$ cat config.mk
export PLATFORM = asap7
export DESIGN_NAME = fdce_delay_line_hme
export DESIGN_NICKNAME = d
export VERILOG_FILES = /design/src/rtl/fdce_delay_line_hme.sv
export SDC_FILE = /design/constraint.sdc
export NUM_CORES = 1
export LEC_CHECK = 0
export BUFFER_PORTS_ARGS = -buffer_cell BUFx2_ASAP7_75t_R
export CORE_MARGIN = 1.5
export CORE_UTILIZATION = 40
export CORNER = WC
export DETAILED_ROUTE_END_ITERATION = 10
export HOLD_SLACK_MARGIN = 3.0
export SKIP_LAST_GASP = 1
export SLEW_MARGIN = 20
export SYNTH_ARGS = -nofsm -noshare
export SYNTH_HDL_FRONTEND = slang
export SYNTH_SLANG_ARGS = --single-unit
$ cat constraint.sdc
# times in ps, capacitances in fF
create_clock -name C -period 400 [get_ports C]
set_input_delay 120 -clock C [delete_from_list [all_inputs] [get_ports C]]
set_output_delay 120 -clock C [all_outputs]
set_load 5 [all_outputs]
$ cat src/rtl/fdce_delay_line_hme.sv
`default_nettype none
// ============================================================================
// Module   : fdce_delay_line_hme
// Purpose  : Clock-enabled WIDTH x DEPTH delay line with runtime output tap,
//            synchronous flush and a registered occupancy count.
// Option   : define FDCE_DL_PARITY_EN to store and check per-stage even parity.
// Revision : 1.0 - initial release
// ============================================================================
module fdce_delay_line_hme #(
    parameter int               WIDTH = 8,
    parameter int               DEPTH = 4,
    parameter logic [WIDTH-1:0] INIT  = '0,
    parameter int               SELW  = (DEPTH > 1) ? $clog2(DEPTH) : 1,
    parameter int               CNTW  = $clog2(DEPTH + 1)
) (
    input  logic             C,
    input  logic             CLR_N,
    input  logic             CE,
    input  logic             FLUSH,
    input  logic [WIDTH-1:0] D,
    input  logic             DV,
    input  logic             DP,
    input  logic [SELW-1:0]  SEL,
    output logic [WIDTH-1:0] Q,
    output logic             QV,
    output logic [CNTW-1:0]  CNT,
    output logic             BUSY,
    output logic             PERR
);

    logic [WIDTH-1:0] data_q [DEPTH];
    logic [WIDTH-1:0] data_d [DEPTH];
    logic [DEPTH-1:0] valid_q;
    logic [DEPTH-1:0] valid_d;
    logic [CNTW-1:0]  cnt_q;
    logic [CNTW-1:0]  cnt_d;
    logic [SELW-1:0]  w_tap;

    always_comb begin
        data_d  = data_q;
        valid_d = valid_q;
        cnt_d   = cnt_q;
        if (FLUSH) begin
            // Data words stay in place; only their valid flags are dropped.
            valid_d = '0;
            cnt_d   = '0;
        end else if (CE) begin
            data_d[0]  = D;
            valid_d[0] = DV;
            for (int k = 1; k < DEPTH; k++) begin
                data_d[k]  = data_q[k-1];
                valid_d[k] = valid_q[k-1];
            end
            cnt_d = cnt_q + CNTW'(DV) - CNTW'(valid_q[DEPTH-1]);
        end
    end

    always_ff @(posedge C) begin
        if (!CLR_N) begin
            for (int k = 0; k < DEPTH; k++) begin
                data_q[k] <= INIT;
            end
            valid_q <= '0;
            cnt_q   <= '0;
        end else begin
            data_q  <= data_d;
            valid_q <= valid_d;
            cnt_q   <= cnt_d;
        end
    end

    generate
        if (DEPTH > 1) begin : g_tap_mux
            localparam logic [SELW-1:0] c_LAST_STAGE = SELW'(DEPTH - 1);
            assign w_tap = (SEL > c_LAST_STAGE) ? c_LAST_STAGE : SEL;
        end else begin : g_tap_fixed
            logic w_unused_sel;
            assign w_unused_sel = ^SEL;
            assign w_tap        = '0;
        end
    endgenerate

    assign Q    = data_q[w_tap];
    assign QV   = valid_q[w_tap];
    assign CNT  = cnt_q;
    assign BUSY = (cnt_q != '0);

`ifdef FDCE_DL_PARITY_EN
    logic [DEPTH-1:0] par_q;
    logic [DEPTH-1:0] par_d;

    always_comb begin
        par_d = par_q;
        if (!FLUSH && CE) begin
            par_d[0] = DP;
            for (int k = 1; k < DEPTH; k++) begin
                par_d[k] = par_q[k-1];
            end
        end
    end

    always_ff @(posedge C) begin
        if (!CLR_N) begin
            par_q <= {DEPTH{^INIT}};
        end else begin
            par_q <= par_d;
        end
    end

    assign PERR = QV & ((^Q) != par_q[w_tap]);
`else
    logic w_unused_dp;
    assign w_unused_dp = DP;
    assign PERR        = 1'b0;
`endif

endmodule
`default_nettype wire

# After elaboration in Yosys (flattened, before gate mapping)
# Index checks and enable logic that the tools add are counted.
# word_totals
register_bits,39
input_bits,16
output_inout_bits,14
word_cells,21
# classes
addsub,2
order_cmp,2
n_mux,5
bitwise,3
reduce_logical,3
# op_table
operator,n
8-bit binary-select mux with 2-bit select,1
8-bit two-way mux,2
3-bit by 1-bit adder with 3-bit output,1
"3-bit greater-or-equal comparator, second input constant",1
"2-bit by 3-bit < comparator with 1-bit output, second input constant",1
2-bit inverter with 3-bit output,1
3-bit nonzero test,1
3-bit by 1-bit subtractor with 3-bit output,1
1-bit binary-select mux with 2-bit select,1
1-bit inverter,2
2-bit AND reduction,1
2-bit OR reduction,1
1-bit two-way mux,1

# Logic depth before layout (Yosys ltp)
# Gate-level depths: netlist of run 1.
# depth
ltp_word,4
mapped_depth,6
depth_no_buf,4

# Worst setup path after synthesis of run 1
# No wires, ideal clock.
# synth_timing
path_kind,in2out
startpoint,input SEL[0]
endpoint,output QV
arrival_time_ps,300.8
required_ps,280.0
setup_slack_ps,-20.8
path_stages,4
path_buffers,1
cell_sequence,BUFx3 > INVx1 > OA211x2 > AO21x1
# synth_between
elab_chain_cells,2
# synth_rtl
element,line_no,text
start: declaration,23,"input logic [SELW-1:0] SEL,"
1-bit binary-select mux with 2-bit select,84,assign QV = valid_q[w_tap];
1-bit two-way mux (implied by the code),84,
end: declaration,25,"output logic QV,"
# No other way between the ends. The select of a mux whose other input is x is not followed.

# Worst setup path in the final report of run 1
# layout_timing
startpoint,register data_q[14] (netlist name)
endpoint,output Q[6]
# layout_between
elab_chain_cells,3
# layout_rtl
element,line_no,text
start: declaration,31,logic [WIDTH-1:0] data_q [DEPTH];
start signal: assignment,66,data_q <= data_d;
8-bit binary-select mux with 2-bit select,83,assign Q = data_q[w_tap];
8-bit two-way mux (implied by the code) (2 in a row),83,
end: declaration,24,"output logic [WIDTH-1:0] Q,"
# No other way between the ends. The select of a mux whose other input is x is not followed.

==> flow_summary.yaml, run 1 <==
min_path:
  worstHoldPathCells: 2
  worstHoldStart: "D[0]"
  min_to: "data_q[24]"
  hp-class: "in -> reg"
route:
  drc: 0
  drtIter0Drc: 91
  firstDrtPassIters: 2
  avgViaCountPerCell: 6.11
  wl_um: 550
  detail-route-antenna-nets: 0
  num_vias: 2128
  wire_per_inst_um: 1.58
placement:
  portBuffers: 27
  dp_hpwl_um: 365
  gp_congestion: 0.503
  place_ws_ps: -68.4
critical_path:
  cp-end-kind: "output port"
  critical-path-max-stage-delay_ps: 94
  critPathArrivalTime_ps: 316
  crit-reg2reg-launch: "valid_q[3]"
  required_ps: 280
  worst_setup_path_start_kind: "flop"
  worst-r2r-setup-slack_ps: 112
  critical_path.top_delay_family: "flip-flops"
  worstRegToRegCells: 5
  crit_type: "reg -> out"
  path_buf_inv: 1
  crit_fanout: 2
  r2r_end: "CNT[0]"
  path_cells: "NAND2x1 > OA211x2 > AO21x2 > BUFx6f"
  cp_slowest_cell: "DFFHQNx1"
cts:
  cts_num_sinks: 39
  clock_latency_ps: 81
  cts_buffer_depth: 2
  numCtsBuffers: 5
  tritoncts: "built"
  clockRootBuffer: "BUFx2"
  h-tree-depth: 2
  clk_pin_slew_ps: 60
grt:
  grt_pass1_wl_um: 905
  grt.overflow.total: 0
  grt_pass1_vias: 1981
  grt_max_degree: 33
  grtUsageTotal_pct: 4.60
synthesis:
  syn_inst: 279
  async_flop_share_pct: 0
  yosysSeqAreaShare_pct: 33.3
  syn_avg_cell_area_sq_um: 0.122
  synth_nets: 295
  netlist_area_sq_um: 34.1
  yosysWarnings: 1
  ys.flop_type: "DFFHQNx1"
  yosys.cell_types.count: 21
  synth_seq_cells: 39
timing:
  finalCritPeriodShare_pct: 109
  hold_viol_final: 0
  final_max_slew_viol_count: 0
  min_period_ps: 436
  fin_skew_ps: 9.69
  worst_hold_slack_ps: 77.6
  setup_ws_ps: -36.4
  tightest_slew_ps: 164
  grt_setup_unrepaired: "yes"
  relSlewSlack_pct: 48.6
  setup_viol: 10
  fmax_mhz: 2290
floorplanning:
  die-height_um: 12.2
  coreArea_sq_um: 81.8
  ios: 30
  dieArea_sq_um: 150
  start_util_pct: 41.7
  row_count: 33
  die_x_um: 12.2
cells_and_area:
  area_delta_synth_final_pct: 3.03
  layout-drive-gt1-share_pct: 45.0
  n_antenna_cell: 0
  fillers: 427
  seqCellArea_sq_um: 11.4
  multi_input_comb_area_sq_um: 13.9
  fin_nets: 297
power_and_ir_drop:
  p_per_area_nw_per_um2: 5440
  peakVddDrop_mv: 1.27
  p_leak_nw: 447
run_status:
  violations: "setup timing"
  outcome: "finished with violations"
flow_run:
  maxCapViolCount: 0
[flip-flops by register name (all words and copies together) (netlist names)]
| signal | flops |
|---|---|
| valid_q | 4 |
| CNT | 3 |
| data_q | 32 |
[timing repair]
item / 4_1_cts / 5_1_grt
hold buffers: 0 / 0
endpoints found under the hold margin: 0 / 0
pin swaps: 4 / 5
endpoints found under the setup margin: 10 / 10
setup buffers: 11 / 2
cloned: 2 / 0
resized for setup: 38 / 0
[cell families after synthesis]
group                     count (synthesis)  share of synthesized area (%)
DFF                                      39                           33.3
xor gates and xnor gates                  1                          0.470
and+or+nand+nor                          36                           9.44
AOI/OAI and AO/OA                       102                           30.4
other                                     1                          0.128
buffers and inverters                   100                           26.2
[worst register-to-register path, stage by stage, from the launching register on]
cell      delay (ps)
DFFHQNx1          93
BUFx2             44
AND2x2            34
OA21x2            36
XNOR2x2           42
AND2x2            27
[cell usage after synthesis, types with 2 or more instances]
library cell	number	area (sq um)
INVx2	2	0.117
DFFHQNx1	39	11.4
NOR2x1	10	0.875
BUFx6f	24	3.50
AND3x1	8	0.700
BUFx4f	3	0.350
BUFx12f	4	1.05
INVx1	40	1.75
AND2x2	3	0.262
NAND2x1	13	1.14
OAI21x1	2	0.233
BUFx3	15	1.31
AO21x1	52	4.55
BUFx2	11	0.802
OA211x2	47	5.48
[placed cells by master (no fill, tap or decap), types with 8 or more instances in the layout]
cell,count
AO21x2,9
DFFHQNx1,39
BUFx2,39
AO21x1,43
NOR2x1,10
INVx1,38
NAND2x1,13
OA211x2,47
BUFx6f,10
AND3x1,8
[final cells by class]
cell class | count | share of cell area (%)
well taps | 66 | 5.47
multi-input cells | 139 | 39.5
flip-flops and latches | 39 | 32.4
inverters | 43 | 5.60
clock buffers | 6 | 1.24
clock inverters | 2 | 0.415
repair buffers | 52 | 15.3
tie cells | 1 | 0.124
[worst max-delay path by stage]
stage | from | slack, ps | endpoint | cells past startpoint
floorplan | SEL[1] | -6 | Q[4] | 5
global placement | SEL[1] | -68 | Q[2] | 6
detailed placement | SEL[1] | -68 | Q[2] | 6
CTS | valid_q[2] | -41 | QV | 4
global route | data_q[14] | -52 | Q[6] | 4
finish | data_q[14] | -36 | Q[6] | 4
[power by group]
group | switching [mW] | leakage, nW | internal [mW]
sequential | 0.00245 | 106 | 0.0965
clock | 0.0302 | 7.78 | 0.0137
combinational | 0.0220 | 334 | 0.0260
total | 0.0547 | 447 | 0.136
[per-layer routing]
metal / vias up / routed length, um / global-route usage (%)
M7: - / 0 / 0
M2: 1139 / 257 / 10.9
M3: 79 / 240 / 8.27
M5: 0 / 12 / 1.10
M4: 13 / 39 / 2.23
M6: 0 / 0 / 0
M1: 897 / - / -
[metrics by stage]
stage | total power [mW] | TNS, ps | instance area [sq um] | utilization, % | cells
2_1_floorplan | 0.151 | -50.8 | 34.4 | - | 279
3_3_place_gp | 0.145 | -587 | 32.2 | 39.4 | 325
3_5_place_dp | 0.145 | -590 | 32.2 | 39.4 | 325
4_1_cts | 0.192 | -339 | 35.0 | 42.8 | 346
5_1_grt | 0.198 | -441 | 35.2 | 43.0 | 348
6_report | 0.191 | -307 | 35.2 | 43.0 | 348
No activity file was read; power rests on OpenSTA's default activity.
==> run 2, diff against run 1 <==
clock period = 501 ps   (was 400 ps; I/O delays follow)
==> flow_summary.yaml, run 2 (synthesis gave the netlist of run 1 again) <==
run_status:
  outcome: "finished, final reports clean"
critical_path:
  critPathArrivalTime_ps: 344
  cp-end-kind: "output port"
  worstRegToRegCells: 4
  crit_fanout: 6
  worst_setup_path_start_kind: "input port"
  crit-reg2reg-launch: "valid_q[3]"
  crit_type: "in -> out"
  r2r_end: "CNT[1]"
  required_ps: 351
  worst-r2r-setup-slack_ps: 224
timing:
  fin_skew_ps: 7.31
  worst_hold_slack_ps: 112
  hold_viol_final: 0
  grt_setup_unrepaired: "yes"
  min_period_ps: 495
  tightest_slew_ps: 170
  final_max_slew_viol_count: 0
  finalCritPeriodShare_pct: 98.7
  fmax_mhz: 2020
  relSlewSlack_pct: 47.0
  setup_viol: 0
cts:
  clockRootBuffer: "BUFx2"
  cts_buffer_depth: 2
  numCtsBuffers: 5
  hold_buffers: 0
  clock_latency_ps: 79
  clk_pin_slew_ps: 54
  cts_num_sinks: 39
  tritoncts: "built"
  h-tree-depth: 2
  cts_setup_buffers: 0
cells_and_area:
  top_register: "data_q"
  fillers: 449
  n_antenna_cell: 0
  multi_input_comb_area_sq_um: 13.7
  finalNonFillerCells: 333
  mostFrequentLayoutCells: "52 x AO21x1, 47 x OA211x2, 39 x DFFHQNx1, 39 x INVx1, 29 x BUFx2"
  largest_reg_flops: 32
  seqCellArea_sq_um: 11.4
  layout-drive-gt1-share_pct: 38.2
  area_delta_synth_final_pct: -3.55
  fin_nets: 282
  post-route-util_pct: 40.2
  final_common_cell: "AO21x1"
power_and_ir_drop:
  p_per_area_nw_per_um2: 4650
  peakVddDrop_mv: 1.19
  p_leak_nw: 391
floorplanning:
  ios: 30
  die-height_um: 12.2
  start_util_pct: 41.7
  row_count: 33
  coreArea_sq_um: 81.8
  dieArea_sq_um: 150
  die_x_um: 12.2
route:
  detail-route-antenna-nets: 0
  drtIter0Drc: 24
  firstDrtPassIters: 3
  num_vias: 2079
  wire_per_inst_um: 1.66
  drc: 0
  wl_um: 554
  avgViaCountPerCell: 6.24
placement:
  gp_congestion: 0.500
  placed_cells: 322
  dp_hpwl_um: 364
  portBuffers: 27
grt:
  grt_max_degree: 33
  grtUsageTotal_pct: 4.60
  grt_pass1_vias: 1918
  grt.overflow.total: 0
  grt_pass1_wl_um: 902
min_path:
  worstHoldPathCells: 2
  hp-class: "in -> reg"
  min_to: "data_q[26]"
  worstHoldStart: "D[2]"
flow_run:
  maxCapViolCount: 0
## run 2: cell types whose count changed in the layout (fill, tap and decap cells not counted), sizes merged
cell and change:
INV -2, BUF -13
## run 2: how the worst max path moves through the flow
stage | end | from | slack [ps] | depth (start not counted)
after CTS | Q[0] | SEL[1] | 6 | 6
after detailed placement | Q[0] | SEL[1] | -17 | 6
final | Q[4] | SEL[1] | 6 | 6
after global placement | Q[4] | SEL[1] | -18 | 6
after global routing | Q[7] | SEL[1] | -0.5 | 6
after floorplan | QV | SEL[0] | 20 | 4
## run 2: repair_timing
action                     in CTS  in global routing
gates resized for setup        13                  0
hold endpoints to repair        0                  0
gates cloned                    3                  0
setup endpoints to repair       9                  1
## run 2: through the flow
step / power, mW / setup TNS [ps] / cell area (sq um) / setup slack, ps
finish: 0.153 / 0 / 32.9 / 6.40
global route: 0.158 / -0.524 / 32.9 / -0.524
global placement: 0.115 / -139 / 31.8 / -18.2
floorplan: 0.120 / 0 / 34.1 / 19.6
detailed placement: 0.115 / -142 / 31.8 / -17.4
CTS: 0.154 / 0 / 32.9 / 5.68
## run 2: layer usage
layer  share of wire (%)  wire length, um  vias up  GRT usage (%)
M1                     -                -      867              -
M2                    45              249     1122           11.0
M3                    44              244       79           8.07
M4                   9.0               50       11           2.53
M5                   1.8               10        0           1.01
M6                     0                0        0              0
M7                     0                0        -              0
## run 2: where the power goes
part	leakage [nW]	total [mW]	switching (mW)	internal, mW
clock	10.8	0.0402	0.0227	0.0175
sequential	106	0.0793	0.00213	0.0770
combinational	275	0.0336	0.0166	0.0167
## run 2: cell type report
class | count | area share [%]
Clock buffer | 8 | 2.17
Multi-Input combinational cell | 139 | 41.8
Sequential cell | 39 | 34.6
Tap cell | 66 | 5.85
Timing Repair Buffer | 37 | 9.57
Inverter | 43 | 5.94
Tie cell | 1 | 0.133
## run 2: critical path: stages
cell and delay [ps]:
BUFx6f 22, BUFx6f 31, NAND2x1 13, OA211x2 52, AO21x1 37, BUFx3 37
==> run 3, diff against run 2 <==
ABC_AREA = 1   (was unset)
==> flow_summary.yaml, run 3 <==
cts:
  h-tree-depth: 2
  cts_num_sinks: 39
  cts_buffer_depth: 2
  numCtsBuffers: 5
  clk_pin_slew_ps: 56
  clockRootBuffer: "BUFx2"
  tritoncts: "built"
  clock_latency_ps: 79
  hold_buffers: 0
critical_path:
  crit_type: "in -> out"
  r2r_end: "CNT[2]"
  cp-startpoint: "SEL[0]"
  crit-reg2reg-launch: "CNT[0]"
  worst_setup_path_start_kind: "input port"
  required_ps: 351
  crit_fanout: 5
  worstRegToRegCells: 5
  worst-r2r-setup-slack_ps: 198
  critPathArrivalTime_ps: 344
  cp-end-kind: "output port"
power_and_ir_drop:
  p_per_area_nw_per_um2: 4700
  peakVddDrop_mv: 1.23
  p_sw_share_pct: 27.9
  comb_power_share_pct: 21.9
  finalPower_mw: 0.155
  p_clk_share_pct: 26.0
  p_int_mw: 0.112
  power_frac_seq_pct: 52.2
  p_leak_nw: 376
  power.switching_mw: 0.0433
min_path:
  worstHoldPathCells: 2
  min_to: "CNT[2]"
  hp-class: "reg -> reg"
  worstHoldStart: "CNT[2]"
timing:
  tightest_slew_ps: 186
  worst_hold_slack_ps: 102
  relSlewSlack_pct: 41.9
  fmax_mhz: 2020
  fin_skew_ps: 6.75
  grt_setup_unrepaired: "yes"
  finalCritPeriodShare_pct: 98.7
  final_max_slew_viol_count: 0
  hold_viol_final: 0
  min_period_ps: 495
  setup_viol: 0
run_status:
  outcome: "finished, final reports clean"
synthesis:
  synth_compound_gate_area_share_pct: 26.9
  synthTopCellsByArea: "DFFHQNx1 37%, NAND2x1 14%, OA211x2 13%, AO21x1 10%, BUFx3 8.5%"
  synth.top_cell.area_share_pct: 36.7
  synthAdderAreaFrac_pct: 0
  netlist_area_sq_um: 31.0
  ys.flop_type: "DFFHQNx1"
  synth_nets: 280
  async_flop_share_pct: 0
  synth_top_cells_by_count: "48 x NAND2x1, 39 x DFFHQNx1, 36 x AO21x1"
  yosysSeqAreaShare_pct: 36.7
  yosys.area_share.simple_pct: 16.2
  syn_inst: 264
  yosys.cell_types.count: 20
  synth_comb_area_leader: "compound AO/OA/AOI/OAI gates"
  yosysMostFrequentCell: "NAND2x1"
  synth_seq_cells: 39
  syn_avg_cell_area_sq_um: 0.118
  yosysWarnings: 1
  yosys.area_share.xor_xnor_pct: 1.03
  yosysTopAreaCell: "DFFHQNx1"
flow_run:
  maxCapViolCount: 0
route:
  drtIter0Drc: 65
  firstDrtPassIters: 2
  drc: 0
  wl_um: 501
  wire_per_inst_um: 1.53
  avgViaCountPerCell: 5.95
  detail-route-antenna-nets: 0
  num_vias: 1950
grt:
  grt_pass1_vias: 1806
  grt_pass1_wl_um: 806
  grt.overflow.total: 0
  grt_max_degree: 65
  grtUsageTotal_pct: 4.45
cells_and_area:
  largest_reg_flops: 32
  n_antenna_cell: 0
  final_common_cell: "NAND2x1"
  layout-drive-gt1-share_pct: 37.5
  top_register: "data_q"
  mostFrequentLayoutCells: "47 x NAND2x1, 39 x DFFHQNx1, 36 x AO21x1"
  area_delta_synth_final_pct: 6.58
  fin_nets: 279
placement:
  dp_hpwl_um: 330
  portBuffers: 27
  gp_congestion: 0.506
floorplanning:
  row_count: 32
  coreArea_sq_um: 75.6
  start_util_pct: 41.0
  ios: 30
  dieArea_sq_um: 139
  die_x_um: 11.8
  die-height_um: 11.8
run 3: cell types whose count changed after synthesis, sizes merged, moves of 3 or more:
cell,change
AO21,-16
NAND2,+35
BUF,-7
OA211,-12
INV,-8
AND3,-8
NOR2,-8
OA21,+3
run 3: critical path, cell delays in order:
cell and delay [ps]:
BUFx4f 32, BUFx6f 33, AO21x1 32, AO21x1 36, NAND2x1 21, BUFx3 37
run 3: cells by family after synthesis:
kind of cell    Yosys count
compound gates           81
xor+xnor                  2
buf+inv                  85
flops                    39
other cells               1
simple gates             56
run 3: through the flow:
stage               instances  utilization [%]  worst slack, ps  area (sq um)  TNS, ps
CTS                       326             43.2            -1.08          32.7    -3.93
detailed placement        317             42.1            -6.28          31.8    -27.8
global route              328             43.8            -1.54          33.1    -1.54
global placement          317             42.1            -6.23          31.8    -30.5
finish                    328             43.8             6.29          33.1        0
floorplan                 264                -            0.895          31.1        0
run 3: routing by layer:
layer	track usage (%)	wire (um)	up-vias
M1	-	-	820
M2	10.6	227	1044
M3	7.75	218	63
M4	2.03	32	23
M5	1.55	22	0
M6	0	0	0
M7	0	0	-
run 3: cell type report:
cell class / count / area (sq um)
fillers: 394 / 42.5
flip-flops and latches: 39 / 11.4
clock buffers: 8 / 0.714
multi-input cells: 139 / 13.7
well taps: 64 / 1.87
tie cells: 1 / 0.0437
repair buffers: 41 / 3.63
repair inverters: 1 / 0.0729
inverters: 35 / 1.62
run 3: worst max-delay path by stage:
stage,slack [ps],depth (start not counted),to
6_report,6,6,Q[7]
2_1_floorplan,0.9,6,Q[6]
4_1_cts,-1,6,Q[3]
5_1_grt,-2,6,Q[7]
3_5_place_dp,-6,6,Q[6]
3_3_place_gp,-6,6,Q[6]
run 3: timing repair:
| action | in CTS | in global routing |
|---|---|---|
| gates resized for setup | 7 | 10 |
| setup buffers | 1 | 0 |
| cloned | 0 | 2 |
| pin swaps | 0 | 1 |
| endpoints found under the setup margin | 9 | 9 |
run 3: power by group through the flow:
stage / Combinational, mW / Clock [mW] / Sequential [mW]
finish: 0.0339 / 0.0404 / 0.0810
global route: 0.0358 / 0.0434 / 0.0814
CTS: 0.0333 / 0.0411 / 0.0811
detailed placement: 0.0325 / 0 / 0.0840
global placement: 0.0324 / 0 / 0.0841
floorplan: 0.0320 / 0 / 0.0836
